$ cat src/rtl/serial_adder_pkg.sv
// -----------------------------------------------------------------------------
// serial_adder_pkg
//   Shared definitions for the bit-serial add/subtract unit.
//   - state_t : FSM state encoding (2-bit binary). S_IDLE=2'd0, S_RUN=2'd1,
//               S_DONE=2'd2. The 2'b11 code is unused and is treated as
//               illegal by the FSM, which recovers to S_IDLE.
//   - cnt_width() : width of the bit counter for a given operand width.
//   - majority3() : carry function of a full adder.
// -----------------------------------------------------------------------------
package serial_adder_pkg;

  typedef enum logic [1:0] {
    S_IDLE = 2'd0,
    S_RUN  = 2'd1,
    S_DONE = 2'd2
  } state_t;

  localparam int WIDTH_MIN = 2;
  localparam int WIDTH_MAX = 32;

  // The counter needs to reach WIDTH-1; one spare bit keeps the compare
  // unambiguous for power-of-two widths.
  function automatic int cnt_width(input int width);
    return $clog2(width) + 1;
  endfunction

  function automatic logic majority3(input logic x, input logic y, input logic z);
    return (x & y) | (x & z) | (y & z);
  endfunction

endpackage

$ cat src/rtl/serial_adder_full_adder_cell.sv
// -----------------------------------------------------------------------------
// full_adder_cell
//   Single-bit combinational full adder used as the only arithmetic cell of
//   the serial adder.
//   Ports:
//     x, y  : input  operand bits
//     cin   : input  carry in
//     s     : output sum bit  (x ^ y ^ cin)
//     cout  : output carry out (majority of x, y, cin)
// -----------------------------------------------------------------------------
module full_adder_cell
  import serial_adder_pkg::*;
(
  input  logic x,
  input  logic y,
  input  logic cin,
  output logic s,
  output logic cout
);

  assign s    = x ^ y ^ cin;
  assign cout = majority3(x, y, cin);

endmodule

$ cat src/rtl/serial_adder.sv
// -----------------------------------------------------------------------------
// serial_adder
//   Bit-serial add/subtract unit. Operands are latched on a start strobe and
//   processed LSB first, one bit per clock, through a single full adder and a
//   carry flop. An operation takes WIDTH RUN cycles followed by one DONE cycle;
//   a start seen in DONE launches the next operation with no idle gap.
//
//   Handshake: start is a single-cycle request that is only looked at while
//   the unit is not busy (state IDLE or DONE); a, b and sub are captured on
//   that same edge and may change freely afterwards. busy is high for exactly
//   the WIDTH RUN cycles, done is high for the one DONE cycle, and sum/cout/ovf
//   are valid from the DONE cycle until the next operation completes.
//
//   Parameters:
//     WIDTH : operand/result width, 2..32
//   Ports:
//     clk   : input  rising-edge clock
//     rst   : input  asynchronous active-high reset
//     start : input  request strobe
//     sub   : input  0 = a+b, 1 = a-b
//     a, b  : input  operands [WIDTH-1:0]
//     busy  : output high while computing
//     done  : output one-cycle completion pulse
//     sum   : output result [WIDTH-1:0]
//     cout  : output carry out of MSB (for subtract, 1 = no borrow)
//     ovf   : output signed overflow
// -----------------------------------------------------------------------------
module serial_adder
  import serial_adder_pkg::*;
#(
  parameter int WIDTH = 8
) (
  input  logic             clk,
  input  logic             rst,
  input  logic             start,
  input  logic             sub,
  input  logic [WIDTH-1:0] a,
  input  logic [WIDTH-1:0] b,
  output logic             busy,
  output logic             done,
  output logic [WIDTH-1:0] sum,
  output logic             cout,
  output logic             ovf
);

  localparam int CW = cnt_width(WIDTH);
  localparam logic [CW-1:0] LAST_BIT = CW'(WIDTH - 1);

  state_t           state;
  logic [WIDTH-1:0] op_a;
  logic [WIDTH-1:0] op_b;
  logic [WIDTH-1:0] part;
  logic             carry;
  logic [CW-1:0]    cnt;

  logic             fa_s;
  logic             fa_c;
  logic [WIDTH-1:0] part_next;
  logic             last_bit;

  // The single arithmetic cell always looks at the current LSBs.
  full_adder_cell u_fa (
    .x    (op_a[0]),
    .y    (op_b[0]),
    .cin  (carry),
    .s    (fa_s),
    .cout (fa_c)
  );

  // Result bits enter at the MSB so that after WIDTH shifts the first
  // computed bit (the LSB) has reached position 0.
  assign part_next = {fa_s, part[WIDTH-1:1]};
  assign last_bit  = (cnt == LAST_BIT);

  always_ff @(posedge clk or posedge rst) begin
    if (rst) begin
      state <= S_IDLE;
      op_a  <= '0;
      op_b  <= '0;
      part  <= '0;
      carry <= 1'b0;
      cnt   <= '0;
      busy  <= 1'b0;
      done  <= 1'b0;
      sum   <= '0;
      cout  <= 1'b0;
      ovf   <= 1'b0;
    end else begin
      case (state)
        S_IDLE, S_DONE: begin
          done <= 1'b0;
          if (start) begin
            // Subtraction as a + ~b + 1: invert b and seed the carry with 1.
            op_a  <= a;
            op_b  <= sub ? ~b : b;
            carry <= sub;
            part  <= '0;
            cnt   <= '0;
            busy  <= 1'b1;
            state <= S_RUN;
          end else begin
            busy  <= 1'b0;
            state <= S_IDLE;
          end
        end

        S_RUN: begin
          op_a  <= op_a >> 1;
          op_b  <= op_b >> 1;
          carry <= fa_c;
          part  <= part_next;
          cnt   <= cnt + 1'b1;
          if (last_bit) begin
            // On the MSB, 'carry' still holds the carry into the MSB.
            sum   <= part_next;
            cout  <= fa_c;
            ovf   <= carry ^ fa_c;
            busy  <= 1'b0;
            done  <= 1'b1;
            state <= S_DONE;
          end
        end

        default: begin
          // Unused 2'b11 code: recover quietly.
          busy  <= 1'b0;
          done  <= 1'b0;
          state <= S_IDLE;
        end
      endcase
    end
  end

endmodule

$ cat config.mk
export PLATFORM = ihp-sg13g2
export DESIGN_NAME = serial_adder
export DESIGN_NICKNAME = d
export VERILOG_FILES = /design/src/rtl/serial_adder_pkg.sv /design/src/rtl/serial_adder_full_adder_cell.sv /design/src/rtl/serial_adder.sv
export SDC_FILE = /design/constraint.sdc
export NUM_CORES = 1
export LEC_CHECK = 0
export BUFFER_PORTS_ARGS = -buffer_cell sg13g2_buf_2
export CORE_ASPECT_RATIO = 0.9
export CORE_MARGIN = 20
export CORE_UTILIZATION = 45
export CTS_BUF_LIST = sg13g2_buf_16
export DETAILED_ROUTE_END_ITERATION = 10
export GPL_ROUTABILITY_DRIVEN = 0
export HOLD_SLACK_MARGIN = 0.12
export PLACE_DENSITY_LB_ADDON = 0.05
export SLEW_MARGIN = 30
export SYNTH_ARGS = -nofsm -noshare
export SYNTH_HDL_FRONTEND = slang
export SYNTH_SLANG_ARGS = --single-unit
$ cat constraint.sdc
create_clock -name clk -period 1.6 [get_ports clk]
set_input_delay 0.32 -clock clk [delete_from_list [all_inputs] [get_ports clk]]
set_output_delay 0.32 -clock clk [all_outputs]
set_load 0.01 [all_outputs]
# Word-level counts from Yosys, hierarchy flattened
# Cells that the tools add are included.
dict set report op_classes {
  n_bitwise 9
  reduce_logical 5
  n_mux 19
  eq_ne 5
  n_addsub 1
}
# op count
set op_table {}
lappend op_table {{$pmux W8 S2} 3}
lappend op_table {{$mux W8} 4}
lappend op_table {{$not A8 Y8} 1}
lappend op_table {{$pmux W4 S2} 1}
lappend op_table {{$mux W1} 6}
lappend op_table {{$add A4 B1 Y4 const B} 1}
lappend op_table {{$eq A4 B3 Y1 const B} 1}
lappend op_table {{$mux W4} 1}
lappend op_table {{$ne A2 B2 Y1 const B} 2}
lappend op_table {{$pmux W1 S2} 2}
lappend op_table {{$pmux W2 S2} 1}
lappend op_table {{$reduce_and A2 Y1} 2}
lappend op_table {{$and A1 B1 Y1} 3}
lappend op_table {{$xor A1 B1 Y1} 3}
lappend op_table {{$eq A2 B1 Y1 const B} 1}
lappend op_table {{$eq A2 B2 Y1 const B} 1}
lappend op_table {{$logic_not A2 Y1} 1}
lappend op_table {{$mux W2} 1}
lappend op_table {{$or A1 B1 Y1} 2}
lappend op_table {{$reduce_bool A2 Y1} 1}
lappend op_table {{$reduce_or A2 Y1} 1}
dict set report totals {
  wordCells 50
  register_bits 43
  out_inout_bits 12
}

# Depth between registers and ports, before layout
dict set report logic_depth {
  depth_word 4
  mapped_depth 5
}

# Modules after synthesis
# From an unflattened synthesis, not the netlist that was laid out.
dict set report hier_totals {
  cells_unflattened 164
  hier_area_um2 3198.2
}
# module area_each_um2 instances cells_per_inst seq_area_each_um2
set by_module_without_submodules {}
lappend by_module_without_submodules {serial_adder 3145.6 1 159 1959.6}
lappend by_module_without_submodules {full_adder_cell 52.6 1 5 0.0}

# Worst setup path after synthesis
# No wires, ideal clock.
dict set report synth_timing {
  path_kind {register to register}
  startpoint {reg busy (netlist name)}
  endpoint {reg sum[7]}
  arrival_ns 0.807
  path_stages_with_launch 6
  setup_slack_ns 0.671
  path_buffers 2
  required_time_ns 1.478
  path_cell_list {dfrbpq_1 -> nand2b_1 -> buf_4 -> nor3_2 -> buf_8 -> mux2_1}
}
# item line_no
set synth_lines {}
lappend synth_lines {{end signal, assigned} serial_adder.sv:115} ;# sum <= part_next;
lappend synth_lines {{end, declared} serial_adder.sv:41} ;# output logic [WIDTH-1:0] sum,

# Worst setup path after layout
dict set report layout_timing {
  startpoint {reg cnt[0]}
  endpoint {reg sum[6]}
}
dict set report layout_between {
  elab_chain_len 2
}
# item line_no
set layout_lines {}
lappend layout_lines {{start, declared} serial_adder.sv:54} ;# logic [CW-1:0] cnt;
lappend layout_lines {{start signal, assigned} serial_adder.sv:112} ;# cnt <= cnt + 1'b1;
lappend layout_lines {{$eq A4 B3 Y1} serial_adder.sv:73} ;# assign last_bit = (cnt == LAST_BIT);
lappend layout_lines {{$reduce_and A2 Y1 (no source line)} --}
# Every way passes these cells.
# A chain may end at the register's enable or synchronous reset.

==> impl_metrics.json <==
{
  "share_of_final_layout_standard_cells_stronger_than_drive_strength_1_pct": 20.37,
  "run_status": "completed",
  "synthesis.area_um2": 3239,
  "cell_type_contributing_the_most_total_cell_area_after_synthesis": "sg13g2_dfrbpq_1",
  "io_pins": 32,
  "grt_util_all_layers_pct": 5.025,
  "crit_type": "reg2reg",
  "maxCapViolCount": 0,
  "timing.hold.worst.start": "op_b[7]",
  "synth_largest_type_area_fraction_pct": 60.51,
  "dp_worst_setup_slack_ns": 0.4022,
  "cts-buffers-inserted": 9,
  "maximum_operating_frequency_mhz": 834.6,
  "cellPowerDensity_nw_per_um2": 1046,
  "slew_violations": 0,
  "root_buffer": "sg13g2_buf_16",
  "vias": 1285,
  "finalPower_uw": 4161,
  "layout-area-overhead-vs-synth_pct": 22.80,
  "holdCritPathClass": "reg2reg",
  "postCtsSetupRepairBufs": 0,
  "effective_utilization_at_floorplan_pct": 48.24,
  "cts_sinks": 40,
  "rows": 20,
  "die-area_um2": 15590,
  "cts_max_level": 3,
  "post_synth_inst_count": 166,
  "layout.core_utilization_pct": 59.24,
  "post-dp-hpwl_um": 4043,
  "clk_pin_slew_ns": 0.02,
  "post_synth_net_total": 186,
  "clock_tree.buffer_depth": 2,
  "timing_hold_violations_final": 0,
  "detail_route.drc_violations": 0,
  "port_buffers": 31,
  "vias_per_cell": 5.949,
  "floorplan.core_area_um2": 6713,
  "drt_first_pass_iters": 4,
  "smallest_setup_slack_after_layout_ns": 0.4019,
  "initial_antenna_violation_count": 0,
  "power.leakage_uw": 0.1989,
  "die_width_um": 129.4,
  "post_synth.cell_area_avg_um2": 19.51,
  "detail_route.iter0.violations": 40,
  "grt_first_pass_wirelength_um": 8359,
  "layout_common_cells": "sg13g2_dfrbpq_1 (40), sg13g2_buf_2 (33), sg13g2_o21ai_1 (27), sg13g2_inv_1 (19), sg13g2_buf_1 (18)",
  "post_cts.resized_instances": 0,
  "timing.clock.skew_ns": 0.004692,
  "grt_remaining_overflow": 0,
  "die_y_um": 120.5,
  "number_of_placed_cells_counting_well_taps": 207,
  "post_synth_main_area_contributors": "sg13g2_dfrbpq_1 (61%), sg13g2_o21ai_1 (7.6%), sg13g2_mux2_1 (6.2%)",
  "fin_cells": 216,
  "tightest_slew_ns": 0.3310,
  "cts-hold-fix-buffers": 0,
  "postRouteWirelength_um": 5426,
  "grt_max_degree": 9,
  "worst-endpoint-arrival_ns": 1.24,
  "slew_headroom_pct": 86.80,
  "final.min_clock_period_ns": 1.198,
  "drtAntennaViolNets": 0,
  "vdd_ir_drop_max_mv": 6.491,
  "critPathLaunchType": "flop",
  "via_count_of_the_first_global_routing_pass": 1383,
  "post_synth_num_cell_types": 24,
  "critical_path.max_fanout": 8,
  "timing.setup.tns_ns": 0,
  "setup.worst_path.start": "cnt[0]",
  "insertedDiodeCount": 0,
  "tritoncts": "built",
  "detail_route.wl_per_cell_um": 25.12,
  "setup_violation_total_in_the_final_timing_report": 0,
  "number_of_synthesized_register_bits": 40,
  "worstReg2RegStart": "cnt[0]",
  "design.final.nets": 238,
  "post-route-period-util_pct": 74.88,
  "synth_seq_area_share_pct": 60.51,
  "worst_ep_required_time_ns": 1.64,
  "pins_over_their_fanout_limit": 0,
  "clk_latency_ns": 0.16,
  "final_common_cell": "sg13g2_dfrbpq_1",
  "worstSetupEndpointType": "flop",
  "setup_repair_after_global_routing_missed_its_margin": "false",
  "tap_cells": 0,
  "yosysWarnings": 1
}
path summary, 6_finish.rpt:
kind | cells after the start | end | slack [ns]
max reg2reg | 4 | sum[6] | 0.40
min | 2 | op_b[7] | 0.30
min in group asynchronous | 2 | cnt[2] | 0.41
max in group asynchronous | 4 | ovf | 0.74
max | 4 | sum[6] | 0.40
min reg2reg | 2 | op_b[7] | 0.30
report_power, final:
group | switching, uW | internal (uW)
Combinational | 471 | 415
Clock | 301 | 815
Sequential | 183 | 1980
Total | 955 | 3210
Yosys cell counts:
| library cell | n |
|---|---|
| sg13g2_o21ai_1 | 27 |
| sg13g2_nand2_2 | 1 |
| sg13g2_nor2b_1 | 2 |
| sg13g2_nand4_1 | 1 |
| sg13g2_a21o_1 | 3 |
| sg13g2_nor3_2 | 1 |
| sg13g2_and2_1 | 1 |
| sg13g2_mux2_1 | 11 |
| sg13g2_inv_1 | 19 |
| sg13g2_a22oi_1 | 14 |
| sg13g2_or3_1 | 1 |
| sg13g2_buf_1 | 6 |
| sg13g2_nand3_1 | 7 |
| sg13g2_nand3b_1 | 1 |
| sg13g2_nand2_1 | 9 |
| sg13g2_nand2b_1 | 4 |
| sg13g2_a21oi_1 | 3 |
| sg13g2_buf_8 | 1 |
| sg13g2_dfrbpq_1 | 40 |
| sg13g2_and3_1 | 1 |
| sg13g2_buf_4 | 1 |
| sg13g2_xor2_1 | 7 |
| sg13g2_xnor2_1 | 3 |
| sg13g2_buf_2 | 2 |
state kept, by name, summed over array words and instances, names as in the netlist:
name   flops
sum        8
op_a       8
carry      1
op_b       8
cout       1
busy       1
state      1
ovf        1
cnt        4
part       7
area by class of cell:
type	count	area [um2]
clock buffer	9	408.2
fill	350	2736
inverter	19	103.4
multi-input combinational	97	1076
sequential	40	1960
timing repair buffer	51	430.0
worst max-delay path: stages (launching register included):
cell and delay, ns:
sg13g2_dfrbpq_1 0.23, sg13g2_nand2_1 0.15, sg13g2_nor3_2 0.23, sg13g2_buf_1 0.26
sg13g2_mux2_1 0.21
through the flow:
step	hold slack (ns)	instance area, um2
after global placement	0.2854	3569
final	0.2972	3977
after global routing	0.3139	3977
after detailed placement	0.2915	3569
after floorplan	0.2668	3239
after CTS	0.3002	3977
logic make-up after synthesis:
group | Yosys count | share of synthesized area, %
AO/OA/AOI/OAI | 47 | 14.27
flip-flops | 40 | 60.51
AND/OR/NAND/NOR | 29 | 8.293
buffers and inverters | 29 | 6.276
multiplexers | 11 | 6.163
XOR/XNOR | 10 | 4.483
metal layers:
metal / up-vias / GRT usage (%) / wire length (um)
Metal5: - / 0 / 0
Metal4: 0 / 0 / 37
Metal3: 13 / 8.563 / 2465
Metal2: 573 / 11.88 / 2924
Metal1: 699 / - / -
Note: power is estimated with default switching activity, not from simulation.
